===== config.mk =====
export PLATFORM = ihp-sg13g2
export DESIGN_NAME = div_arbiter
export DESIGN_NICKNAME = d
export VERILOG_FILES = /design/src/rtl/div_arbiter.sv
export SDC_FILE = /design/constraint.sdc
export NUM_CORES = 1
export LEC_CHECK = 0
export BUFFER_PORTS_ARGS = -buffer_cell sg13g2_buf_2
export CAP_MARGIN = 25
export CORE_ASPECT_RATIO = 0.8
export CORE_MARGIN = 20
export CORE_UTILIZATION = 54
export DETAILED_ROUTE_END_ITERATION = 7
export PLACE_DENSITY = 0.89
export RECOVER_POWER = 25
export SETUP_SLACK_MARGIN = 0.05
export SYNTH_ARGS = -nofsm -noshare
export SYNTH_HDL_FRONTEND = slang
export SYNTH_SLANG_ARGS = --single-unit

===== constraint.sdc =====
create_clock -name clk -period 2.2 [get_ports clk]
set_input_delay 0.44 -clock clk [delete_from_list [all_inputs] [get_ports clk]]
set_output_delay 0.44 -clock clk [all_outputs]
set_load 0.02 [all_outputs]

===== src/rtl/div_arbiter.sv =====
`timescale 1ns/1ps

`ifndef DATA_WIDTH
`define DATA_WIDTH 64
`endif

module div_arbiter_rsp_slot #(
  parameter int DATA_WIDTH = 64
) (
  input  logic                  clk,
  input  logic                  rst,
  input  logic                  load,
  input  logic                  load_err,
  input  logic [DATA_WIDTH-1:0] load_q,
  input  logic                  consume,
  output logic                  valid,
  output logic [DATA_WIDTH-1:0] q,
  output logic                  err
);
  always_ff @(posedge clk) begin
    if (rst) begin
      valid <= 1'b0;
      q     <= '0;
      err   <= 1'b0;
    end else if (load) begin
      valid <= 1'b1;
      q     <= load_q;
      err   <= load_err;
    end else if (consume) begin
      valid <= 1'b0;
      err   <= 1'b0;
    end
  end
endmodule

module div_arbiter #(
  parameter int DATA_WIDTH  = `DATA_WIDTH,
  parameter int DIV_TIMEOUT = 64
) (
  input  logic                  clk,
  input  logic                  rst,
  input  logic                  req0_valid,
  output logic                  req0_ready,
  input  logic [DATA_WIDTH-1:0] req0_a,
  input  logic [DATA_WIDTH-1:0] req0_b,
  output logic                  rsp0_valid,
  input  logic                  rsp0_ready,
  output logic [DATA_WIDTH-1:0] rsp0_q,
  output logic                  rsp0_err,
  input  logic                  req1_valid,
  output logic                  req1_ready,
  input  logic [DATA_WIDTH-1:0] req1_a,
  input  logic [DATA_WIDTH-1:0] req1_b,
  output logic                  rsp1_valid,
  input  logic                  rsp1_ready,
  output logic [DATA_WIDTH-1:0] rsp1_q,
  output logic                  rsp1_err,
  output logic                  div_start,
  output logic [DATA_WIDTH-1:0] div_a,
  output logic [DATA_WIDTH-1:0] div_b,
  input  logic                  div_done,
  input  logic [DATA_WIDTH-1:0] div_q
);
  localparam int NUM_PORTS = 2;
  localparam logic [DATA_WIDTH-1:0] QNAN = DATA_WIDTH'(64'h7FF8_0000_0000_0000);

  typedef enum logic [1:0] {IDLE = 2'd0, ISSUE = 2'd1, WAIT = 2'd2, RESP = 2'd3} state_t;

  state_t                               state, state_nxt;
  logic [NUM_PORTS-1:0]                 req_valid, grant, rsp_rdy;
  logic [NUM_PORTS-1:0]                 slot_load, slot_consume, slot_valid, slot_err;
  logic [NUM_PORTS-1:0][DATA_WIDTH-1:0] slot_q;
  logic                                 tag, last_grant, grant_idx, accept, timeout, load_err;
  logic [DATA_WIDTH-1:0]                load_q;

  assign req_valid = {req1_valid, req0_valid};
  assign rsp_rdy   = {rsp1_ready, rsp0_ready};

  always_comb begin
    grant = '0;
    if (state == IDLE) begin
      if (&req_valid) grant = last_grant ? 2'b01 : 2'b10;
      else            grant = req_valid;
    end
  end

  assign accept    = |grant;
  assign grant_idx = grant[1];

`ifdef DIV_WATCHDOG_EN
  logic [15:0] wd_cnt;

  always_ff @(posedge clk) begin
    if (rst)                 wd_cnt <= '0;
    else if (state == ISSUE) wd_cnt <= '0;
    else if (state == WAIT)  wd_cnt <= wd_cnt + 16'd1;
  end

  assign timeout = (state == WAIT) && (wd_cnt == 16'(DIV_TIMEOUT - 1));
`else
  assign timeout = 1'b0;
`endif

  always_ff @(posedge clk) begin
    if (rst) state <= IDLE;
    else     state <= state_nxt;
  end

  always_comb begin
    state_nxt = state;
    case (state)
      IDLE:  if (accept) state_nxt = ISSUE;
      ISSUE: state_nxt = WAIT;
      WAIT:  if (div_done || timeout) state_nxt = RESP;
      RESP:  if (slot_valid[tag] && rsp_rdy[tag]) state_nxt = IDLE;
      default: state_nxt = IDLE;
    endcase
  end

  always_comb begin
    div_start    = 1'b0;
    slot_load    = '0;
    slot_consume = '0;
    load_err     = 1'b0;
    load_q       = div_q;
    case (state)
      ISSUE: div_start = 1'b1;
      WAIT: begin
        if (div_done) begin
          slot_load[tag] = 1'b1;
        end else if (timeout) begin
          slot_load[tag] = 1'b1;
          load_err       = 1'b1;
          load_q         = QNAN;
        end
      end
      RESP:    slot_consume[tag] = rsp_rdy[tag];
      default: ;
    endcase
  end

  always_ff @(posedge clk) begin
    if (rst) begin
      div_a      <= '0;
      div_b      <= '0;
      tag        <= 1'b0;
      last_grant <= 1'b1;
    end else begin
      if (accept) begin
        div_a <= grant_idx ? req1_a : req0_a;
        div_b <= grant_idx ? req1_b : req0_b;
        tag   <= grant_idx;
      end
      if (state == RESP && slot_consume[tag]) last_grant <= tag;
    end
  end

  for (genvar p = 0; p < NUM_PORTS; p++) begin : g_slot
    div_arbiter_rsp_slot #(.DATA_WIDTH(DATA_WIDTH)) u_slot (
      .clk      (clk),
      .rst      (rst),
      .load     (slot_load[p]),
      .load_err (load_err),
      .load_q   (load_q),
      .consume  (slot_consume[p]),
      .valid    (slot_valid[p]),
      .q        (slot_q[p]),
      .err      (slot_err[p])
    );
  end

  assign req0_ready = grant[0];
  assign req1_ready = grant[1];
  assign rsp0_valid = slot_valid[0];
  assign rsp1_valid = slot_valid[1];
  assign rsp0_q     = slot_q[0];
  assign rsp1_q     = slot_q[1];
  assign rsp0_err   = slot_err[0];
  assign rsp1_err   = slot_err[1];
endmodule


===== ihp-sg13g2_excerpts/config.mk =====
# Excerpt of ihp-sg13g2/config.mk
# The design's config.mk overrides what is set with ?=.
export DONT_USE_CELLS += \
sg13g2_lgcp_1 \
sg13g2_sighold \
sg13g2_slgcp_1 \
sg13g2_dfrbp_2
export CORE_MARGIN ?= 17.5
export PLACE_DENSITY ?= 0.65
export MIN_ROUTING_LAYER    ?= Metal2
export MAX_ROUTING_LAYER    ?= Metal5

===== ihp-sg13g2_excerpts/tech.lef =====
# Excerpt of ihp-sg13g2/lef/sg13g2_tech.lef
LAYER Metal2
  TYPE ROUTING ;
  DIRECTION VERTICAL ;
  PITCH 0.48 ;
  WIDTH 0.20 ;
END Metal2
LAYER Metal3
  TYPE ROUTING ;
  DIRECTION HORIZONTAL ;
  PITCH 0.42 ;
  WIDTH 0.20 ;
END Metal3
LAYER Metal4
  TYPE ROUTING ;
  DIRECTION VERTICAL ;
  PITCH 0.48 ;
  WIDTH 0.20 ;
END Metal4
LAYER Metal5
  TYPE ROUTING ;
  DIRECTION HORIZONTAL ;
  PITCH 0.42 ;
  WIDTH 0.20 ;
END Metal5
# Excerpt of ihp-sg13g2/lef/sg13g2_stdcell.lef
SITE CoreSite
  CLASS CORE ;
  SIZE 0.48 BY 3.78 ;
END CoreSite

===== ihp-sg13g2_excerpts/setRC.tcl =====
# Excerpt of ihp-sg13g2/setRC.tcl
# Resistance in kohm and capacitance in pF, per um of wire. Final timing uses extracted values instead.
set_layer_rc -layer Metal2 -resistance 2.53519E-03 -capacitance 1.69121E-04
set_layer_rc -layer Metal3 -resistance 1.54329E-03 -capacitance 1.82832E-04
set_layer_rc -layer Metal4 -resistance 6.31424E-04 -capacitance 1.66454E-04
set_layer_rc -layer Metal5 -resistance 6.84051E-04 -capacitance 8.57431E-05
set_wire_rc -signal -resistance 2.07259E-03 -capacitance 1.73072E-04
set_wire_rc -clock -resistance 2.48603E-03 -capacitance 1.44812E-04

===== ihp-sg13g2_excerpts/cells.lib =====
/* An excerpt, not the whole library; the values are those that the flow read. Cells: for some kinds
   of gate, the type with the most instances after synthesis of the first run. It also covers part
   of the worst setup path after synthesis of the first run. Delay tables are given for some arcs of
   that path, cut to the rows and columns near its slews and loads. The other tables are samples,
   cut to their first index points. Everything else is left out. */
/* ihp-sg13g2/lib/sg13g2_stdcell_typ_1p20V_25C.lib */
library (sg13g2_stdcell_typ_1p20V_25C) {
  delay_model : table_lookup;
  capacitive_load_unit (1,pf);
  leakage_power_unit : "1pW";
  time_unit : "1ns";
  voltage_unit : "1V";
  nom_temperature : 25;
  nom_voltage : 1.2;
  operating_conditions (sg13g2_stdcell_typ_1p20V_25C) {
    process : 1;
    temperature : 25;
    voltage : 1.2;
  }
  power_lut_template (POWER_7x7ds1) {
    variable_1 : input_transition_time;
    variable_2 : total_output_net_capacitance;
  }
  lu_table_template (TIMING_DELAY_7x7ds1) {
    variable_1 : input_net_transition;
    variable_2 : total_output_net_capacitance;
  }
  power_lut_template (passive_POWER_7x1ds1) {
    variable_1 : input_transition_time;
  }
  cell (sg13g2_a21oi_1) {
    area : 9.072;
    cell_leakage_power : 114.477;
    pin (Y) {
      direction : "output";
      function : "!((A1*A2)+B1)";
    }
    pin (A1) {
      direction : "input";
      capacitance : 0.00301392;
    }
    pin (A2) {
      direction : "input";
      capacitance : 0.00304949;
    }
    pin (B1) {
      direction : "input";
      capacitance : 0.00287829;
    }
  }
  cell (sg13g2_buf_4) {
    area : 14.5152;
    cell_leakage_power : 337.354;
    pin (X) {
      direction : "output";
      function : "A";
      timing () {
        related_pin : "A";
        timing_sense : positive_unate;
        timing_type : combinational;
        cell_rise (TIMING_DELAY_7x7ds1) {
          index_1 ("0.0186, 0.0966");
          index_2 ("0.001, 0.0936");
          values ( \
            "0.0708627, 0.146472", \
            "0.112562, 0.189354" \
          );
        }
        cell_fall (TIMING_DELAY_7x7ds1) {
          index_1 ("0.0186, 0.0966, 0.174");
          index_2 ("0.001, 0.0936, 0.156");
          values ( \
            "0.0624446, 0.126646, 0.162059", \
            "0.0998451, 0.165055, 0.200625", \
            "0.124525, 0.191821, 0.227359" \
          );
        }
      }
    }
    pin (A) {
      direction : "input";
      capacitance : 0.00370215;
    }
  }
  cell (sg13g2_dfrbpq_1) {
    area : 48.9888;
    cell_leakage_power : 510.516;
    pin (Q) {
      direction : "output";
      function : "IQ";
    }
    pin (CLK) {
      direction : "input";
      capacitance : 0.00276968;
      internal_power () {
        rise_power (passive_POWER_7x1ds1) {
          index_1 ("0.0186, 0.0966, 0.174");
          values ( \
            "0.0110468, 0.0106605, 0.0106869" \
          );
        }
      }
    }
    pin (D) {
      direction : "input";
      capacitance : 0.00141962;
    }
    pin (RESET_B) {
      direction : "input";
      capacitance : 0.00508666;
    }
    ff (IQ,IQN) {
      clear : "RESET_B'";
      clocked_on : "CLK";
      next_state : "D";
    }
  }
  cell (sg13g2_inv_8) {
    area : 18.144;
    pin (Y) {
      direction : "output";
      function : "!(A)";
      timing () {
        related_pin : "A";
        timing_sense : negative_unate;
        timing_type : combinational;
        cell_rise (TIMING_DELAY_7x7ds1) {
          index_1 ("0.0186, 0.0966, 0.174");
          index_2 ("0.001, 0.1872, 0.312");
          values ( \
            "0.0163317, 0.0846279, 0.12808", \
            "0.0300496, 0.127015, 0.172225", \
            "0.0366033, 0.160663, 0.211124" \
          );
        }
      }
    }
    pin (A) {
      direction : "input";
      capacitance : 0.0224507;
    }
  }
  cell (sg13g2_nand2_1) {
    area : 7.2576;
    cell_leakage_power : 81.2456;
    pin (Y) {
      direction : "output";
      function : "!(A*B)";
      timing () {
        related_pin : "B";
        timing_sense : negative_unate;
        timing_type : combinational;
        cell_rise (TIMING_DELAY_7x7ds1) {
          index_1 ("0.0186, 0.0966, 0.174");
          index_2 ("0.001, 0.0234, 0.039");
          values ( \
            "0.0264791, 0.090237, 0.133536", \
            "0.0522366, 0.133473, 0.178013", \
            "0.0659379, 0.1681, 0.217453" \
          );
        }
      }
      internal_power () {
        related_pin : "B";
        rise_power (POWER_7x7ds1) {
          index_1 ("0.0186, 0.0966");
          index_2 ("0.001, 0.0234");
          values ( \
            "0.00191815, 0.00206323", \
            "0.00176814, 0.00192937" \
          );
        }
      }
    }
    pin (A) {
      direction : "input";
      capacitance : 0.00288593;
    }
    pin (B) {
      direction : "input";
      capacitance : 0.00297812;
    }
  }
  cell (sg13g2_nand3_1) {
    area : 9.072;
    pin (Y) {
      direction : "output";
      function : "!(A*B*C)";
      timing () {
        related_pin : "B";
        timing_sense : negative_unate;
        timing_type : combinational;
        cell_fall (TIMING_DELAY_7x7ds1) {
          index_1 ("0.0186, 0.0966, 0.174");
          index_2 ("0.001, 0.0234");
          values ( \
            "0.0533148, 0.188643", \
            "0.0793009, 0.223065", \
            "0.0964369, 0.254611" \
          );
        }
      }
    }
    pin (A) {
      direction : "input";
      capacitance : 0.00287977;
    }
    pin (B) {
      direction : "input";
      capacitance : 0.00300949;
    }
    pin (C) {
      direction : "input";
      capacitance : 0.00297917;
    }
  }
  cell (sg13g2_o21ai_1) {
    area : 9.072;
    cell_leakage_power : 126.64;
    pin (Y) {
      direction : "output";
      function : "!((A1+A2)*B1)";
    }
    pin (A1) {
      direction : "input";
      capacitance : 0.00337155;
    }
    pin (A2) {
      direction : "input";
      capacitance : 0.0033406;
    }
    pin (B1) {
      direction : "input";
      capacitance : 0.00320963;
    }
  }
}

## Word-level counts from Yosys, hierarchy flattened

Cells that the tools add are included.

- Output and inout port bits: 263
- Logic and storage cells: 52
- Register bits: 262

- Bitwise operators: 1
- Eq/ne operators: 6
- $lt $le $gt $ge: 2
- Reduce and logical (&&, ||, !) cells: 9
- Multiplexer cells: 25

Operator list:

| kind | number |
|---|---|
| $mux W64 | 2 |
| $mux W2 | 9 |
| $mux W1 | 12 |
| $pmux W2 S4 | 1 |
| $ne A2 B2 Y1 const B | 3 |
| $eq A2 B2 Y1 const B | 2 |
| $reduce_bool A2 Y1 | 2 |
| $logic_and A1 B1 Y1 | 3 |
| $reduce_and A3 Y1 | 1 |
| $and A2 B2 Y2 | 1 |
| $eq A2 B1 Y1 const B | 1 |
| $logic_not A2 Y1 | 1 |
| $lt A1 B2 Y1 const B | 1 |
| $reduce_and A2 Y1 | 1 |
| $reduce_or A2 Y1 | 1 |
| $demux W1 S1 | 1 |
| $ge A1 B1 Y1 const B | 1 |

## Longest topological paths before layout

Gate-level depths: netlist of the first run.

- Word-level depth: 9
- Mapped depth: 8

## Modules after synthesis

A second synthesis of the first run with hierarchy kept.

- Cells, all modules: 1331
- Area total of the unflattened synthesis: 24002.7 um^2

Modules (own cells, without submodules):

| module | times used | sequential area each (um^2) | area an instance (um^2) | cells an instance |
|---|---|---|---|---|
| div_arbiter | 1 | 6466.5 | 13018.3 | 755 |
| div_arbiter_rsp_slot | 2 | 3233.3 | 5492.2 | 288 |

## Worst setup path after synthesis of the first run

Ideal clock, no wire load.

- Kind: input to output
- Start point: input port req0_valid
- End point: output port req1_ready
- Required time: 1.760 ns
- Stages: 5
- Buffers on the path: 2
- Arrival time: 0.794 ns
- Path slack: 0.966 ns
- Cell sequence: nand2_1 nand3_1 buf_4 inv_8 buf_4

- Cells in the longest elaborated chain, start to end: 3

RTL lines:

| what | line | RTL |
|---|---|---|
| from (decl) | 42 | `input logic req0_valid,` |
| $reduce_and A2 Y1 | 82 | `if (&req_valid) grant = last_grant ? 2'b01 : 2'b10;` |
| $mux W2 | 82 |  |
| $mux W2 | 81 | `if (state == IDLE) begin` |
| to (decl) | 51 | `output logic req1_ready,` |

No other way between the ends.

## Final worst setup path of the first run

- Start point: register state[1]
- End point: register div_a[22]

- Cells in the longest elaborated chain, start to end: 3
- Elaborated cells between the ends (all ways): 4
- Classes of those cells: mux (2); reduce/logical (2)

RTL lines:

| what | line | RTL |
|---|---|---|
| from (decl) | 69 | `state_t state, state_nxt;` |
| from (signal assigned) | 106 | `else state <= state_nxt;` |
| $logic_not A2 Y1 (*) | 81 |  |
| $mux W2 (*) | 81 |  |
| $mux W64 or $reduce_or A2 Y1 (tied branches) | 150, 87 |  |
| to (signal assigned) | 150 | `div_a <= grant_idx ? req1_a : req0_a;` |
| to (decl) | 59 | `output logic [DATA_WIDTH-1:0] div_a,` |

Mark *: on every way between the ends. The rest lies on a longest branch, timed or not.
A chain may end at the register's enable or synchronous reset.

## The excerpt's cells in the synthesized netlist of the first run

Cells by type:

| cell | number | total area (um^2) |
|---|---|---|
| nand2_1 | 388 | 2815.9 |
| a21oi_1 | 281 | 2549.2 |
| dfrbpq_1 | 262 | 12835.1 |
| o21ai_1 | 133 | 1206.6 |
| buf_4 | 44 | 638.7 |
| nand3_1 | 5 | 45.4 |
| inv_8 | 1 | 18.1 |
| types not in the excerpt (16) | 205 | 3099.0 |
| total | 1319 | 23208.0 |

## Cell delays on the worst setup path before layout of the first run

Ideal clock, no wire load.

- Kind: input to output
- Input arrival: 0.4400 ns

Arcs:

| cell | timing arc | edges | input slew (ns) | load capacitance (pF) | cell delay (ns) |
|---|---|---|---|---|---|
| nand2_1 | B->Y | fall->rise | 0.0000 | 0.0031 | 0.0260 |
| nand3_1 | B->Y | rise->fall | 0.0285 | 0.0036 | 0.0721 |
| buf_4 | A->X | fall->fall | 0.0568 | 0.0411 | 0.1088 |
| inv_8 | A->Y | fall->rise | 0.0465 | 0.0299 | 0.0334 |
| buf_4 | A->X | rise->rise | 0.0276 | 0.0479 | 0.1140 |

- Arrival time: 0.7944 ns
- Required time: 1.7600 ns
- Path slack: 0.9656 ns

==> flow_metrics.tcl, run 1 <==
set metrics [dict create \
    placed_cell_area_sq_mm 0.02981 \
    cp_top_family "buffers and inverters" \
    drive_above_1_share_pct 28.22 \
    peakVddDrop_v 0.01004 \
    cts_tree "done" \
    overflow 0 \
    postSynthCellCount 1319 \
    max_freq_mhz 598.8 \
    crit_path_end_kind "flip-flop" \
    clkSinkCount 262 \
    antenna_found_initial 0 \
    cp_common_cell "buf_1" \
    die_h_um 225.4 \
    tns_ns 0 \
    grt_first_pass_wirelength_um 105000 \
    syn_area_per_cell_sq_um 17.60 \
    switchingPower_w 0.002900 \
    setup_viol 0 \
    drt_iter0_markers 817 \
    dr.pass1.iters 4 \
    top_usage_layer "Metal2" \
    yosys_register_bits 262 \
    htreeDepth 3 \
    slowest_stage "nand3_1" \
    grt_start_max_net_pins 9 \
    grt_util_metal4_pct 0.6296 \
    crit_path_cell_trace "nor2_1 -> nand3_1 -> buf_1 -> buf_1 -> buf_1 -> buf_1 -> nand2_1 -> a21oi_1" \
    ant_nets 0 \
    power.density_mw_per_mm2 425.7 \
    routed_via_density 5.795 \
    start_util_pct 55.29 \
    num_rows 48 \
    slew_headroom_pct 89.00 \
    start_kind "flip-flop" \
    path_buf_inv 4 \
    clk_pin_slew_worst_paths_ns 0.03 \
    wl_per_cell_um 32.47 \
    critPathMaxStageDelay_ns 0.28 \
    cts_setup_buffers 0 \
    drc 0 \
    synth_top_cell_by_area "dfrbpq_1" \
    synth-warning-count 1 \
    drv_fanout 0 \
    clk_latency_ns 0.31 \
    grt.metal2_usage_pct 36.08 \
    syn_area_sq_mm 0.02321 \
    hpwl_um 59690 \
    slew_violations 0 \
    maxCapViolCount 0 \
    first_global_vias 13200 \
    cp_max_fo 8 \
    yosys.cell_types.count 23 \
    metal3_usage_pct 25.00 \
    cts_root_buffer "buf_8" \
    cts_made_buffers 42 \
    boundaryPins 590 \
    nFillCells 1812 \
    p_leak_nw 877.3 \
    port_buffers 587 \
    dieArea_sq_mm 0.06127 \
    worstMarginPinSlew_ns 0.2758 \
    p_seq_share_pct 53.2 \
    taps 0 \
    gp_congestion 0.6952 \
    final_area_sq_mm 0.03161 \
    clkPwrFrac_pct 32.9 \
    finalCriticalPeriod_ns 1.670 \
    status "completed" \
    postCtsResizedCells 0 \
    path_class "reg2reg" \
    synth_top_area_share_pct 55.30 \
    rsz0062_at_grt "false" \
    hp-class "reg2reg" \
    p_comb_share_pct 13.9 \
    cts_buffer_depth 3 \
    period_share_pct 75.91 \
    hold_violations 0 \
    crit_arrival_ns 1.85 \
    gr-usage-all-layers_pct 15.15 \
    antennaDiodeCount 0 \
    switching_share_pct 21.55 \
    cts-hold-fix-buffers 0 \
    vias 13180 \
    cp_data_required_time_ns 2.38 \
    instances_no_fill 2275 \
    routed_wl_um 73870 \
    synthTopCellsByArea "dfrbpq_1 (55%), nand2_1 (12%), a21oi_1 (11%), a21oi_2 (6.9%), o21ai_1 (5.2%)" \
    p_int_w 0.01056 \
    die_w_um 271.8 \
    nNetsFinal 2596 \
    yosysSeqAreaShare_pct 55.30 \
    skew_ns 0.01121 \
    syn_to_final_growth_pct 36.21 \
    coreArea_sq_mm 0.04198 \
    place_inst 2225 \
]
## power by group through the flow
| stage | Clock (W) | Combinational (W) | Sequential [W] |
|---|---|---|---|
| 2_1_floorplan | 0 | 0.000959 | 0.00736 |
| 3_3_place_gp | 0 | 0.00179 | 0.00719 |
| 3_5_place_dp | 0 | 0.00185 | 0.00720 |
| 4_1_cts | 0.00443 | 0.00187 | 0.00715 |
| 5_1_grt | 0.00461 | 0.00201 | 0.00718 |
| 6_report | 0.00443 | 0.00187 | 0.00716 |
## metrics by stage
| step | hold slack [ns] | power, W | setup slack [ns] | utilization, % |
|---|---|---|---|---|
| 2_1_floorplan | 0.3083 | 0.008322 | 0.9656 | - |
| 3_3_place_gp | 0.2848 | 0.008981 | 0.4133 | 71.01 |
| 3_5_place_dp | 0.2903 | 0.009047 | 0.3772 | 71.01 |
| 4_1_cts | 0.2803 | 0.01345 | 0.6046 | 75.86 |
| 5_1_grt | 0.2730 | 0.01380 | 0.4102 | 75.30 |
| 6_report | 0.2964 | 0.01346 | 0.5300 | 75.30 |
## final timing paths
| kind | start | endpoint | slack (ns) | cells after the start |
|---|---|---|---|---|
| max | state[1] | div_a[22] | 0.53 | 8 |
| min | g_slot[1].u_slot.q[10] | g_slot[1].u_slot.q[10] | 0.30 | 2 |
| max reg2reg | state[1] | div_a[22] | 0.53 | 8 |
| min reg2reg | g_slot[1].u_slot.q[10] | g_slot[1].u_slot.q[10] | 0.30 | 2 |
## final cells by class
type	instances	area (sq um)	share of cell area, %
sequential	262	12840	40.60
multi-input combinational	930	8337	26.37
timing repair buffer	764	6447	20.39
clock buffer	49	2027	6.411
tie	264	1916	6.061
inverter	5	41.73	0.1320
clock inverter	1	7.258	0.02296
## synthesized netlist by cell type (all sizes together)
master	number
a21oi	391
and2	2
buf	120
dfrbpq	262
inv	5
nand2	388
nand2b	1
nand3	5
nand3b	2
nor2	5
nor2b	1
o21ai	133
or2	2
tiehi	1
tielo	1
## kinds of logic (layout without fill, tap and decap cells)
kind of cell,Yosys count,in the layout,synth area share [%]
AO/OA/AOI/OAI,524,524,23.06
flip-flops,262,262,55.30
other,2,264,0.06254
buffers and inverters,125,819,8.694
AND/OR/NAND/NOR,406,406,12.88
## worst register-to-register path, stage by stage, from the launching register on
cell and delay (ns):
dfrbpq_1 0.21, nor2_1 0.13, nand3_1 0.28, buf_1 0.25, buf_1 0.17, buf_1 0.16, buf_1 0.19, nand2_1 0.09
a21oi_1 0.07
## cell usage in the layout (no fill, tap or decap), types with 2 or more instances in the layout
cell type / synthesis / routed
nor2_1: 2 / 3
buf_2: 13 / 475
tielo: 1 / 2
nor2_2: 3 / 2
tiehi: 1 / 262
nand3b_1: 2 / 2
dfrbpq_1: 262 / 262
nand3_1: 5 / 5
nand2_1: 388 / 388
inv_2: 1 / 2
a21oi_1: 281 / 281
a21oi_2: 110 / 110
o21ai_1: 133 / 133
buf_16: 11 / 40
buf_8: 21 / 11
or2_1: 2 / 2
inv_1: 3 / 3
buf_1: 31 / 286
and2_1: 2 / 2
## state kept, by name (all words and copies together), names as in the netlist
name,flops
tag,1
g_slot.u_slot.q,128
g_slot.u_slot.valid,2
last_grant,1
div_a,64
div_b,64
state,2
## metal layers
layer / up-vias / routed length, um
Metal5: - / 137
Metal4: 19 / 3855
Metal3: 603 / 33900
Metal2: 6253 / 35980
Metal1: 6309 / -
No activity file was read; power rests on OpenSTA's default activity.
==> run 2, diff against run 1 <==
--- a/config.mk
+++ b/config.mk
@@ -5,13 +5,14 @@
 export SDC_FILE = /design/constraint.sdc
 export NUM_CORES = 1
 export LEC_CHECK = 0
+export ABC_AREA = 1
 export BUFFER_PORTS_ARGS = -buffer_cell sg13g2_buf_2
 export CAP_MARGIN = 25
 export CORE_ASPECT_RATIO = 0.8
 export CORE_MARGIN = 20
-export CORE_UTILIZATION = 54
+export CORE_UTILIZATION = 50
 export DETAILED_ROUTE_END_ITERATION = 7
-export PLACE_DENSITY = 0.89
+export PLACE_DENSITY = 0.82
 export RECOVER_POWER = 25
 export SETUP_SLACK_MARGIN = 0.05
 export SYNTH_ARGS = -nofsm -noshare
==> constraint.sdc (replaced) <==
create_clock -name clk -period 1.6 [get_ports clk]
set_input_delay 0.32 -clock clk [delete_from_list [all_inputs] [get_ports clk]]
set_output_delay 0.32 -clock clk [all_outputs]
set_load 0.02 [all_outputs]
==> flow_metrics.tcl, run 2 <==
set metrics [dict create \
    routed_wl_um 72170 \
    syn_area_per_cell_sq_um 14.13 \
    gr-usage-all-layers_pct 13.40 \
    status "completed" \
    synth_top_area_share_pct 52.70 \
    drt_iter0_markers 1045 \
    worstMarginPinSlew_ns 0.1963 \
    synthTopCellsByArea "dfrbpq_1 (53%), a21oi_1 (9.7%), nand3_1 (9.7%), inv_1 (8.8%), nand2_1 (8.1%)" \
    die_w_um 286.8 \
    nNetsFinal 3032 \
    rsz0062_at_grt "false" \
    largest_reg_flops 128 \
    p_comb_share_pct 14.6 \
    htreeDepth 3 \
    hp-class "in2reg" \
    taps 0 \
    switching_share_pct 21.19 \
    cts_root_buffer "buf_8" \
    dieArea_sq_mm 0.06808 \
    p_leak_nw 1062 \
    skew_ns 0.01335 \
    cts_buffer_depth 3 \
    cp_top_family "buffers and inverters" \
    finalCriticalPeriod_ns 1.423 \
    postSynthCellCount 1724 \
    slew_violations 0 \
    cts_made_buffers 42 \
    cp_max_fo 7 \
    max_freq_mhz 702.7 \
    dp_slack_ns 0.1281 \
    critPathMaxStageDelay_ns 0.23 \
    yosys.cell_types.count 21 \
    p_seq_share_pct 52.8 \
    crit_path_cell_trace "nor2_2 -> nand2_1 -> buf_4 -> buf_1 -> inv_1 -> buf_2" \
    cp_data_required_time_ns 1.28 \
    num_rows 51 \
    grt_first_pass_wirelength_um 104500 \
    hold_violations 0 \
    overflow 0 \
    syn_to_final_growth_pct 38.76 \
    period_share_pct 88.95 \
    vias 14660 \
    top_regs "g_slot.u_slot.q x128, div_a x64, div_b x64" \
    tns_ns 0 \
    crit_path_end_kind "output port" \
    crit_arrival_ns 1.10 \
    placed_cell_area_sq_mm 0.03196 \
    die_h_um 237.4 \
    clkPwrFrac_pct 32.6 \
    top_register "g_slot.u_slot.q" \
    switchingPower_w 0.003924 \
    start_kind "flip-flop" \
    drv_fanout 0 \
    slew_headroom_pct 92.17 \
    p_int_w 0.01459 \
    ant_nets 0 \
    final_area_sq_mm 0.03380 \
    power.density_mw_per_mm2 548.0 \
    dr.pass1.iters 5 \
    synth-warning-count 1 \
    clk_latency_ns 0.30 \
    routed_via_density 5.406 \
    setup_viol 0 \
    layout_commonest_cell "buf_2" \
    slowest_stage "dfrbpq_1" \
    drive_above_1_share_pct 20.51 \
    synth_top_cell_by_area "dfrbpq_1" \
    hpwl_um 61010 \
    synth-main-ff-cell "dfrbpq_1" \
    maxCapViolCount 0 \
    clk_pin_slew_worst_paths_ns 0.03 \
    path_buf_inv 4 \
    place_inst 2658 \
    final_cell_mix "buf_2 (489), inv_1 (394), buf_1 (306), nand2_1 (271)" \
    wl_per_cell_um 26.62 \
    peakVddDrop_v 0.01603 \
    yosys_register_bits 262 \
    yosys-top-cells-count "inv_1 (394), nand2_1 (271), dfrbpq_1 (262)" \
    start_util_pct 51.31 \
    worst_slack_ns 0.1768 \
    drc 0 \
    instances_no_fill 2711 \
    antennaDiodeCount 0 \
    cts_tree "done" \
    gp_congestion 0.6205 \
    antenna_found_initial 0 \
    yosysSeqAreaShare_pct 52.70 \
    coreArea_sq_mm 0.04747 \
    boundaryPins 590 \
    timing.hold.ws_ns 0.2300 \
    synth.most_common_cell "inv_1" \
    path_class "reg2out" \
    port_buffers 587 \
    clkSinkCount 262 \
    first_global_vias 14250 \
    grt_start_max_net_pins 9 \
    syn_area_sq_mm 0.02436 \
]
[run 2: cell count changes after synthesis, moves of 5 or more]
cell / previous run / this run
buf_16: 11 / 0
buf_8: 21 / 16
a21oi_1: 281 / 260
inv_1: 3 / 394
nand2_1: 388 / 271
a21oi_2: 110 / 1
buf_1: 31 / 71
nand3_1: 5 / 260
buf_4: 44 / 14
buf_2: 13 / 32
[run 2: layout make-up]
type / count / area, sq um
fill: 2303 / 13670
sequential: 262 / 12840
multi-input combinational: 932 / 7969
timing repair buffer: 808 / 6891
inverter: 395 / 2152
clock buffer: 49 / 2027
tie: 264 / 1916
clock inverter: 1 / 7.258
[run 2: worst register-to-register path, stage delays in order, from the launching register on]
cell and delay, ns:
dfrbpq_1 0.22, nor2_2 0.08, buf_1 0.10, nand3_1 0.11, nand2_2 0.09, buf_8 0.11
buf_4 0.12, buf_1 0.18, nand3_1 0.15, a21oi_1 0.11
[run 2: path summary, 6_finish.rpt]
path / from / slack (ns) / end / cells after the start
worst min-delay path: div_q[24] / 0.23 / g_slot[1].u_slot.q[24] / 3
worst max-delay path: state[0] / 0.18 / req1_ready / 6
worst min register to register: g_slot[1].u_slot.q[5] / 0.28 / g_slot[1].u_slot.q[5] / 2
worst max register to register: state[0] / 0.20 / div_b[13] / 9
[run 2: power groups by stage]
stage	Combinational (W)	Clock [W]	Sequential (W)
2_1_floorplan	0.00129	0	0.0101
3_3_place_gp	0.00264	0	0.00983
3_5_place_dp	0.00270	0	0.00985
4_1_cts	0.00273	0.00608	0.00978
5_1_grt	0.00298	0.00629	0.00981
6_report	0.00271	0.00603	0.00978
[run 2: timing repair]
item                       in CTS  in global routing
hold buffers                    0                  0
resized for setup               0                  4
pin swaps                       1                  1
setup buffers                   3                  0
setup endpoints to repair       1                  9
[run 2: routing by layer]
metal   vias to the layer above  wire (um)  part of all wire [%]  GRT usage [%]
Metal4                       20       4284                   5.9         0.7974
Metal3                      620      28960                    40          19.25
Metal1                     7312          -                     -              -
Metal5                        -         84                  0.12              0
Metal2                     6704      38840                    54          35.47
[run 2: through the flow]
| stage | power (W) | utilization [%] |
|---|---|---|
| 6_report | 0.01852 | 71.20 |
| 5_1_grt | 0.01908 | 71.20 |
| 4_1_cts | 0.01860 | 71.67 |
| 3_5_place_dp | 0.01256 | 67.33 |
| 3_3_place_gp | 0.01248 | 67.32 |
| 2_1_floorplan | 0.01138 | - |
[run 2: kinds of logic after synthesis]
logic type / after synthesis / share of synthesized area, %
buffers and inverters: 528 / 14.53
AO/OA/AOI/OAI: 392 / 14.62
other: 2 / 0.05959
flip-flops: 262 / 52.70
AND/OR/NAND/NOR: 540 / 18.09
